## src/rtl/cpu_pkg.sv

```systemverilog
// Definitions shared by the fetch unit and the datapath controller:
// fetch FSM encoding, the idle opcode, MIPS field positions and reset PC.
package cpu_pkg;

  typedef enum logic [1:0] {
    ST_IDLE  = 2'd0,
    ST_REQ   = 2'd1,
    ST_WAIT  = 2'd2,
    ST_ISSUE = 2'd3
  } fetch_state_e;

  // The controller's no-op initial state decodes from this opcode.
  localparam logic [5:0]  IDLE_OPCODE      = 6'b111111;
  localparam logic [31:0] RESET_PC_DEFAULT = 32'h0000_0000;

  localparam int unsigned OPCODE_MSB = 31;
  localparam int unsigned OPCODE_LSB = 26;
  localparam int unsigned RS_MSB     = 25;
  localparam int unsigned RS_LSB     = 21;
  localparam int unsigned RT_MSB     = 20;
  localparam int unsigned RT_LSB     = 16;
  localparam int unsigned RD_MSB     = 15;
  localparam int unsigned RD_LSB     = 11;
  localparam int unsigned SHAMT_MSB  = 10;
  localparam int unsigned SHAMT_LSB  = 6;
  localparam int unsigned FUNCT_MSB  = 5;
  localparam int unsigned FUNCT_LSB  = 0;
  localparam int unsigned IMM_MSB    = 15;
  localparam int unsigned IMM_LSB    = 0;

endpackage

```

## src/rtl/inst_field_splitter.sv

```systemverilog
// Slices the held MIPS instruction into its fields; OpCode falls back to
// the idle opcode whenever no valid instruction is held.
module inst_field_splitter #(
  parameter logic [5:0] IDLE_OPCODE = cpu_pkg::IDLE_OPCODE
) (
  input  logic [31:0] instruction_i,
  input  logic        instValid_i,
  output logic [5:0]  opCode_o,
  output logic [4:0]  rs_o,
  output logic [4:0]  rt_o,
  output logic [4:0]  rd_o,
  output logic [4:0]  shamt_o,
  output logic [5:0]  funct_o,
  output logic [15:0] imm_o
);
  import cpu_pkg::*;

  assign opCode_o = instValid_i ? instruction_i[OPCODE_MSB:OPCODE_LSB] : IDLE_OPCODE;
  assign rs_o     = instruction_i[RS_MSB:RS_LSB];
  assign rt_o     = instruction_i[RT_MSB:RT_LSB];
  assign rd_o     = instruction_i[RD_MSB:RD_LSB];
  assign shamt_o  = instruction_i[SHAMT_MSB:SHAMT_LSB];
  assign funct_o  = instruction_i[FUNCT_MSB:FUNCT_LSB];
  assign imm_o    = instruction_i[IMM_MSB:IMM_LSB];

endmodule

```

## src/rtl/instruction_fetch_unit.sv

```systemverilog
// Fetch FSM with one outstanding memory request, an instruction register,
// a valid/stall handshake to the controller and branch redirect.
module instruction_fetch_unit #(
  parameter int unsigned          PC_WIDTH    = 32,
  parameter logic [PC_WIDTH-1:0]  RESET_PC    = PC_WIDTH'(cpu_pkg::RESET_PC_DEFAULT),
  parameter logic [5:0]           IDLE_OPCODE = cpu_pkg::IDLE_OPCODE
) (
  input  logic                Clk,
  input  logic                Rst,
  output logic                ImemReq,
  output logic [PC_WIDTH-1:0] ImemAddr,
  input  logic                ImemValid,
  input  logic [31:0]         ImemData,
  input  logic                Stall,
  input  logic                Redirect,
  input  logic [PC_WIDTH-1:0] RedirectPC,
  output logic                InstValid,
  output logic [31:0]         Instruction,
  output logic [5:0]          OpCode,
  output logic [4:0]          Rs,
  output logic [4:0]          Rt,
  output logic [4:0]          Rd,
  output logic [4:0]          Shamt,
  output logic [5:0]          Funct,
  output logic [15:0]         Imm,
  output logic [PC_WIDTH-1:0] PC,
  output logic [PC_WIDTH-1:0] PCPlus4
);
  import cpu_pkg::*;

  fetch_state_e        state_q, state_d;
  logic [PC_WIDTH-1:0] fetchPc_q, fetchPc_d;
  logic [PC_WIDTH-1:0] pc_q, pc_d;
  logic [PC_WIDTH-1:0] pcPlus4_q;
  logic [31:0]         instr_q, instr_d;
  logic                instValid_q, instValid_d;
  logic                discard_q, discard_d;
  logic                imemReq_q;
  logic [PC_WIDTH-1:0] redirectAligned;

  assign redirectAligned = RedirectPC & ~PC_WIDTH'(3);

  // Discard marks a response already in flight that belongs to a path the
  // redirect abandoned; it is swallowed when it arrives instead of issued.
  always_comb begin
    state_d     = state_q;
    fetchPc_d   = fetchPc_q;
    pc_d        = pc_q;
    instr_d     = instr_q;
    instValid_d = instValid_q;
    discard_d   = discard_q;
    case (state_q)
      ST_IDLE: state_d = ST_REQ;
      ST_REQ: begin
        state_d = ST_WAIT;
        if (Redirect) begin
          fetchPc_d = redirectAligned;
          discard_d = 1'b1;
        end
      end
      ST_WAIT: begin
        if (Redirect) begin
          fetchPc_d = redirectAligned;
          if (ImemValid) begin
            discard_d = 1'b0;
            state_d   = ST_REQ;
          end else begin
            discard_d = 1'b1;
          end
        end else if (ImemValid) begin
          if (discard_q) begin
            discard_d = 1'b0;
            state_d   = ST_REQ;
          end else begin
            instr_d     = ImemData;
            pc_d        = fetchPc_q;
            fetchPc_d   = fetchPc_q + PC_WIDTH'(4);
            instValid_d = 1'b1;
            state_d     = ST_ISSUE;
          end
        end
      end
      ST_ISSUE: begin
        if (Redirect) begin
          fetchPc_d   = redirectAligned;
          instValid_d = 1'b0;
          state_d     = ST_REQ;
        end else if (!Stall) begin
          instValid_d = 1'b0;
          state_d     = ST_REQ;
        end
      end
      default: state_d = ST_IDLE;
    endcase
  end

  always_ff @(posedge Clk) begin
    if (!Rst) begin
      state_q     <= ST_IDLE;
      fetchPc_q   <= RESET_PC;
      pc_q        <= RESET_PC;
      pcPlus4_q   <= RESET_PC + PC_WIDTH'(4);
      instr_q     <= '0;
      instValid_q <= 1'b0;
      discard_q   <= 1'b0;
      imemReq_q   <= 1'b0;
    end else begin
      state_q     <= state_d;
      fetchPc_q   <= fetchPc_d;
      pc_q        <= pc_d;
      pcPlus4_q   <= pc_d + PC_WIDTH'(4);
      instr_q     <= instr_d;
      instValid_q <= instValid_d;
      discard_q   <= discard_d;
      imemReq_q   <= (state_d == ST_REQ);
    end
  end

  assign ImemReq     = imemReq_q;
  assign ImemAddr    = fetchPc_q;
  assign InstValid   = instValid_q;
  assign Instruction = instr_q;
  assign PC          = pc_q;
  assign PCPlus4     = pcPlus4_q;

  inst_field_splitter #(
    .IDLE_OPCODE(IDLE_OPCODE)
  ) u_splitter (
    .instruction_i(instr_q),
    .instValid_i  (instValid_q),
    .opCode_o     (OpCode),
    .rs_o         (Rs),
    .rt_o         (Rt),
    .rd_o         (Rd),
    .shamt_o      (Shamt),
    .funct_o      (Funct),
    .imm_o        (Imm)
  );

endmodule

```

## config.mk

```make
export PLATFORM = asap7
export DESIGN_NAME = instruction_fetch_unit
export DESIGN_NICKNAME = d
export VERILOG_FILES = /design/src/rtl/cpu_pkg.sv /design/src/rtl/inst_field_splitter.sv /design/src/rtl/instruction_fetch_unit.sv
export SDC_FILE = /design/constraint.sdc
export NUM_CORES = 1
export LEC_CHECK = 0
export BUFFER_PORTS_ARGS = -buffer_cell BUFx2_ASAP7_75t_R
export CORE_MARGIN = 1
export CORE_UTILIZATION = 57
export CORNER = TC
export DETAILED_ROUTE_END_ITERATION = 12
export GPL_TIMING_DRIVEN = 1
export HOLD_SLACK_MARGIN = 5.0
export PLACE_DENSITY = 0.87
export SLEW_MARGIN = 25
export SYNTH_ARGS = -nofsm -noshare
export SYNTH_HDL_FRONTEND = slang
export SYNTH_SLANG_ARGS = --single-unit
```

## constraint.sdc

```tcl
# times in ps, capacitances in fF
create_clock -name Clk -period 770 [get_ports Clk]
set_input_delay 77 -clock Clk [delete_from_list [all_inputs] [get_ports Clk]]
set_output_delay 77 -clock Clk [all_outputs]
set_load 5 [all_outputs]
```

# Word-level counts from Yosys, hierarchy flattened
# Index checks and enable logic that the tools add are counted.
# op_classes
addsub	2
n_mul	0
div_mod_pow	0
magnitude_cmp	0
n_eq_ne	12
n_shift	0
muxes	28
n_bitwise	2
reduce_logical	9
# ops
cell	count
$mux W32	8
$add A32 B3 Y32 const B	2
$pmux W32 S2	1
$mux W2	6
$mux W1	9
$ne A3 B3 Y1 const B	3
$ne A2 B2 Y1 const B	4
$pmux W2 S4	1
$reduce_and A4 Y1	2
$mux W6	1
$reduce_bool A2 Y1	3
$reduce_and A5 Y1	1
$eq A2 B1 Y1 const B	2
$eq A2 B2 Y1 const B	2
$pmux W1 S2	2
$reduce_and A3 Y1	1
$logic_not A2 Y1	1
$ne A2 B1 Y1 const B	1
$not A1 Y1	2
$reduce_or A2 Y1	1
# word_totals
register_bits	133
latch_bits	0
ram_bits	0
rom_bits	0
out_inout_bits	178
elab_cells	61
mem_count	0

# Longest topological paths before layout
# logic_depth
depth_word	5
depth_mapped	9
mapped_depth_nobuf	6

# Hierarchy
# From an unflattened synthesis, not the netlist that was laid out.
# hier_totals
cells_unflattened	899
hier_area_um2	103.474
# by_module_without_submodules
mod	n_inst	cells_each	area_each_um2	seq_area_each_um2
instruction_fetch_unit	1	844	99.013	37.033
inst_field_splitter	1	55	4.461	0.000

# Least setup slack after synthesis
# OpenSTA, ideal clock, no wires.
# synth_path
kind	reg2reg
from	reg fetchPc_q[2], in the netlist ImemAddr[2]
to	reg fetchPc_q[26], in the netlist ImemAddr[26]
setup_time_ps	6.8
arrival_ps	350.5
required_ps	763.2
path_slack_ps	412.7
path_stages_with_launch	9
synth_period_minus_slack_ps	357.3
path_cell_list	DFFHQNx1 OR4x1 BUFx6f OR4x1 OR4x1 BUFx6f OR4x1 OA211x2 OA211x2
# synth_via
elab_chain_cells	5
# synth_lines
item	line	source
start: declaration	instruction_fetch_unit.sv:32	logic [PC_WIDTH-1:0] fetchPc_q, fetchPc_d;
start signal: assignment	instruction_fetch_unit.sv:109	fetchPc_q <= fetchPc_d;
$add A32 B3 Y32	instruction_fetch_unit.sv:77	fetchPc_d = fetchPc_q + PC_WIDTH'(4);
$mux W32	instruction_fetch_unit.sv:71	if (discard_q) begin
$mux W32	instruction_fetch_unit.sv:70	end else if (ImemValid) begin
$mux W32	instruction_fetch_unit.sv:62	if (Redirect) begin
$pmux W32 S2	instruction_fetch_unit.sv:52	case (state_q)
# Every way passes these cells. The select of a mux whose other input is x is not followed.
# A chain may end at the register's enable or synchronous reset.

# Worst setup path after layout
# layout_path
from	reg state_q[0]
to	reg pcPlus4_q[30], in the netlist PCPlus4[30]
# layout_via
elab_chain_cells	3
# layout_lines
item	line	source
start: declaration	instruction_fetch_unit.sv:31	fetch_state_e state_q, state_d;
start signal: assignment	instruction_fetch_unit.sv:108	state_q <= state_d;
$eq A2 B2 Y1	instruction_fetch_unit.sv:52	
$mux W32	instruction_fetch_unit.sv:52	
$add A32 B3 Y32	instruction_fetch_unit.sv:111	pcPlus4_q <= pc_d + PC_WIDTH'(4);
end signal: assignment	instruction_fetch_unit.sv:102	pcPlus4_q <= RESET_PC + PC_WIDTH'(4);
end signal: assignment	instruction_fetch_unit.sv:111	
end: declaration	instruction_fetch_unit.sv:34	logic [PC_WIDTH-1:0] pcPlus4_q;
# Every way passes these cells.

==> run metrics <==
gp weighted congestion 0.573; largest net degree at the start of global routing 84; Worst R2R Setup Slack 233 ps; vias per inst 7.43; share of cells above drive strength 1 41.2%; Required @ worst endpoint 847 ps; prevailing post-synth register cell DFFHQNx1; outcome finished clean; xor/xnor cell area share of the yosys netlist 1.40%; mean area per synthesized cell 0.115 um2; DR DRC count 0; critical path fanouts, max 27; Num CTS Buffers 17; LEAKAGE 122 nW; Final setup viols 0; Critical R2R Capture PCPlus4[30]$_SDFF_PN0_; drt first pass iters 4; most used cell, CP AO21x1; Synth Instances 893; FMAX 1860 MHz; Synth top cells by count INVx1, DFFHQNx1, BUFx2, OR3x1, AO21x1; register area share after synthesis 35.9%; Syn-to-layout area delta 18.3%; fillcell total 924; R2R depth 6; num rows 49; Compound-Gate Fraction of Synth Area 24.0%; HPWL after detailed placement 1830 um; Synth warnings 1; top cell type by total area after synthesis DFFHQNx1; Hold Worst Slack 25.8 ps; hold_buf cts 0; PD cells 4490 nW/um2; Total Wirelength 2500 um; adder-cell share of the synthesized area 0%; Syn Std Cell Area 103 um2; Clock Path Buffers 2; WS Path Type reg2reg; dpl ws 244 ps; global-route wire length before repair 3900 um; grt ovf 0; clock skew 7.87 ps; Die Y-Extent 15.5 um; largest family of logic cells by synthesized area simple AND/OR/NAND/NOR gates; Global Route Usage Sum 12.5%; Post-DRT Antenna Nets 0; Initial Util 58.2%; Die Area 239 um2; CTS root buffer BUFx4; instance count on the critical path 6; Routed WL per cell 2.15 um; CTS tree built; #FFs+latches synth 127; crit-path cells AND3x1 > NAND2x1 > AO21x1 > OR3x1 > OR5x1 > AO21x1; clk slew on worst S/H paths 15 ps; number of distinct library cells after synthesis 33; crit start category flop; crit path buf inv count 0; RSZ-0062 raised after global routing no; Clk Latency, worst-skew pair 87 ps; Final Critical Period 537 ps; CP Launch Point state_q[0]$_SDFF_PN0_; Die W 15.5 um; Nets 1122; top-area cell type share of the netlist area 35.9%; DR vias 8649; CTS Sinks 127; Worst Setup Slack, final 233 ps; min-delay worst type in2reg; Synth area leaders DFFHQNx1, BUFx2, OR3x1, OA211x2, INVx1; critical path arrival 614 ps; CTS resizes 0; count leader, synth INVx1; Post-CTS Setup Inserts 0; Slew HR 17.1%; crit-path max cell delay 119 ps; Inserted Diodes 0; Simple-Gate Fraction of Synth Area 24.7%; Port Buffers 238; FF/Latch Area 37.0 um2; max cap viols 0; end of the critical path PCPlus4[30]$_SDFF_PN0_; ys async rst share 0%; Hold Vio Cnt, Final 0; fin crit share 69.8%; Worst-Margin Slew 265 ps; # IOs 247; sum of negative setup slack 0 ps; First DRT Iteration DRCs 199; worst r2r src state_q[0]$_SDFF_PN0_; Crit-path slowest cell AND3x1; crit end category flop; multi-input logic area 51.7 um2; H-tree depth 4; number of global-route vias before repair 7761; Final Total Pwr 0.547 mW; worst vdd ir 1.72 mV; fin. max-slew vios 0; Core ar. 177 um2; delay-heaviest family, CP simple AND/OR/NAND/NOR gates
==> placed cells by master, fill, tap and decap left out, types with 6 or more instances in the layout <==
master / n
AND2x2: 43
AND3x1: 35
AND4x1: 8
AO21x1: 70
AO22x1: 12
AO32x1: 8
AOI21x1: 14
BUFx10: 22
BUFx2: 238
BUFx3: 6
DFFHQNx1: 127
INVx1: 142
NAND2x1: 28
NOR2x1: 24
OA211x2: 54
OA21x2: 40
OAI21x1: 13
OR2x2: 14
OR3x1: 79
OR4x1: 31
OR5x1: 6
TIELOx1: 6
XNOR2x2: 8
==> flip-flops by register name, indices dropped and copies added, names as in the netlist <==
signal,count
discard_q,1
Instruction,32
state_q,2
PCPlus4,30
ImemAddr,30
ImemReq,1
InstValid,1
PC,30
==> routing by layer <==
layer  routed length (um)  global-route usage, %  up-vias
M7                      0                      0        -
M6                      0                      0        0
M5                    160                   4.88        0
M4                    330                   5.22      191
M3                   1160                   24.0      749
M2                    848                   27.4     4397
M1                      -                      -     3312
==> worst min-delay path by stage <==
stage | from | slack [ps] | depth (start not counted) | end
2_1_floorplan | ImemAddr[18]$_SDFFE_PN0P_ | 63 | 1 | ImemAddr[18]$_SDFFE_PN0P_
3_3_place_gp | ImemAddr[18]$_SDFFE_PN0P_ | 68 | 1 | ImemAddr[18]$_SDFFE_PN0P_
3_5_place_dp | ImemAddr[18]$_SDFFE_PN0P_ | 69 | 1 | ImemAddr[18]$_SDFFE_PN0P_
4_1_cts | RedirectPC[26] | 25 | 2 | ImemAddr[26]$_SDFFE_PN0P_
5_1_grt | RedirectPC[26] | 22 | 2 | ImemAddr[26]$_SDFFE_PN0P_
6_report | RedirectPC[26] | 26 | 2 | ImemAddr[26]$_SDFFE_PN0P_
==> kinds of logic (layout without fill, tap and decap cells) <==
kind of cell,Yosys count,after routing
buf+inv,252,420
flops,127,127
other cells,1,6
compound gates,227,227
xor+xnor,9,9
simple gates,277,277
==> power breakdown <==
group / switching [mW] / internal, mW / total [mW]
sequential: 0.00998 / 0.211 / 0.221
clock: 0.0855 / 0.141 / 0.227
combinational: 0.0602 / 0.0389 / 0.0992
total: 0.156 / 0.392 / 0.547
==> metrics by stage <==
stage / cells / util [%] / area, um2
2_1_floorplan: 898 / - / 103
4_1_cts: 1162 / 68.7 / 122
6_report: 1164 / 68.8 / 122
5_1_grt: 1164 / 68.8 / 122
3_5_place_dp: 1130 / 65.4 / 116
3_3_place_gp: 1130 / 65.4 / 116
==> cell type report <==
class                   count  share of cell area (%)
clock inverters             8                   0.598
repair buffers            246                    14.9
flip-flops and latches    127                    30.4
clock buffers              24                    4.12
inverters                 142                    5.09
tie cells                   6                   0.215
multi-input cells         513                    42.4
well taps                  98                    2.34
Note: power is estimated with default switching activity, not from simulation.
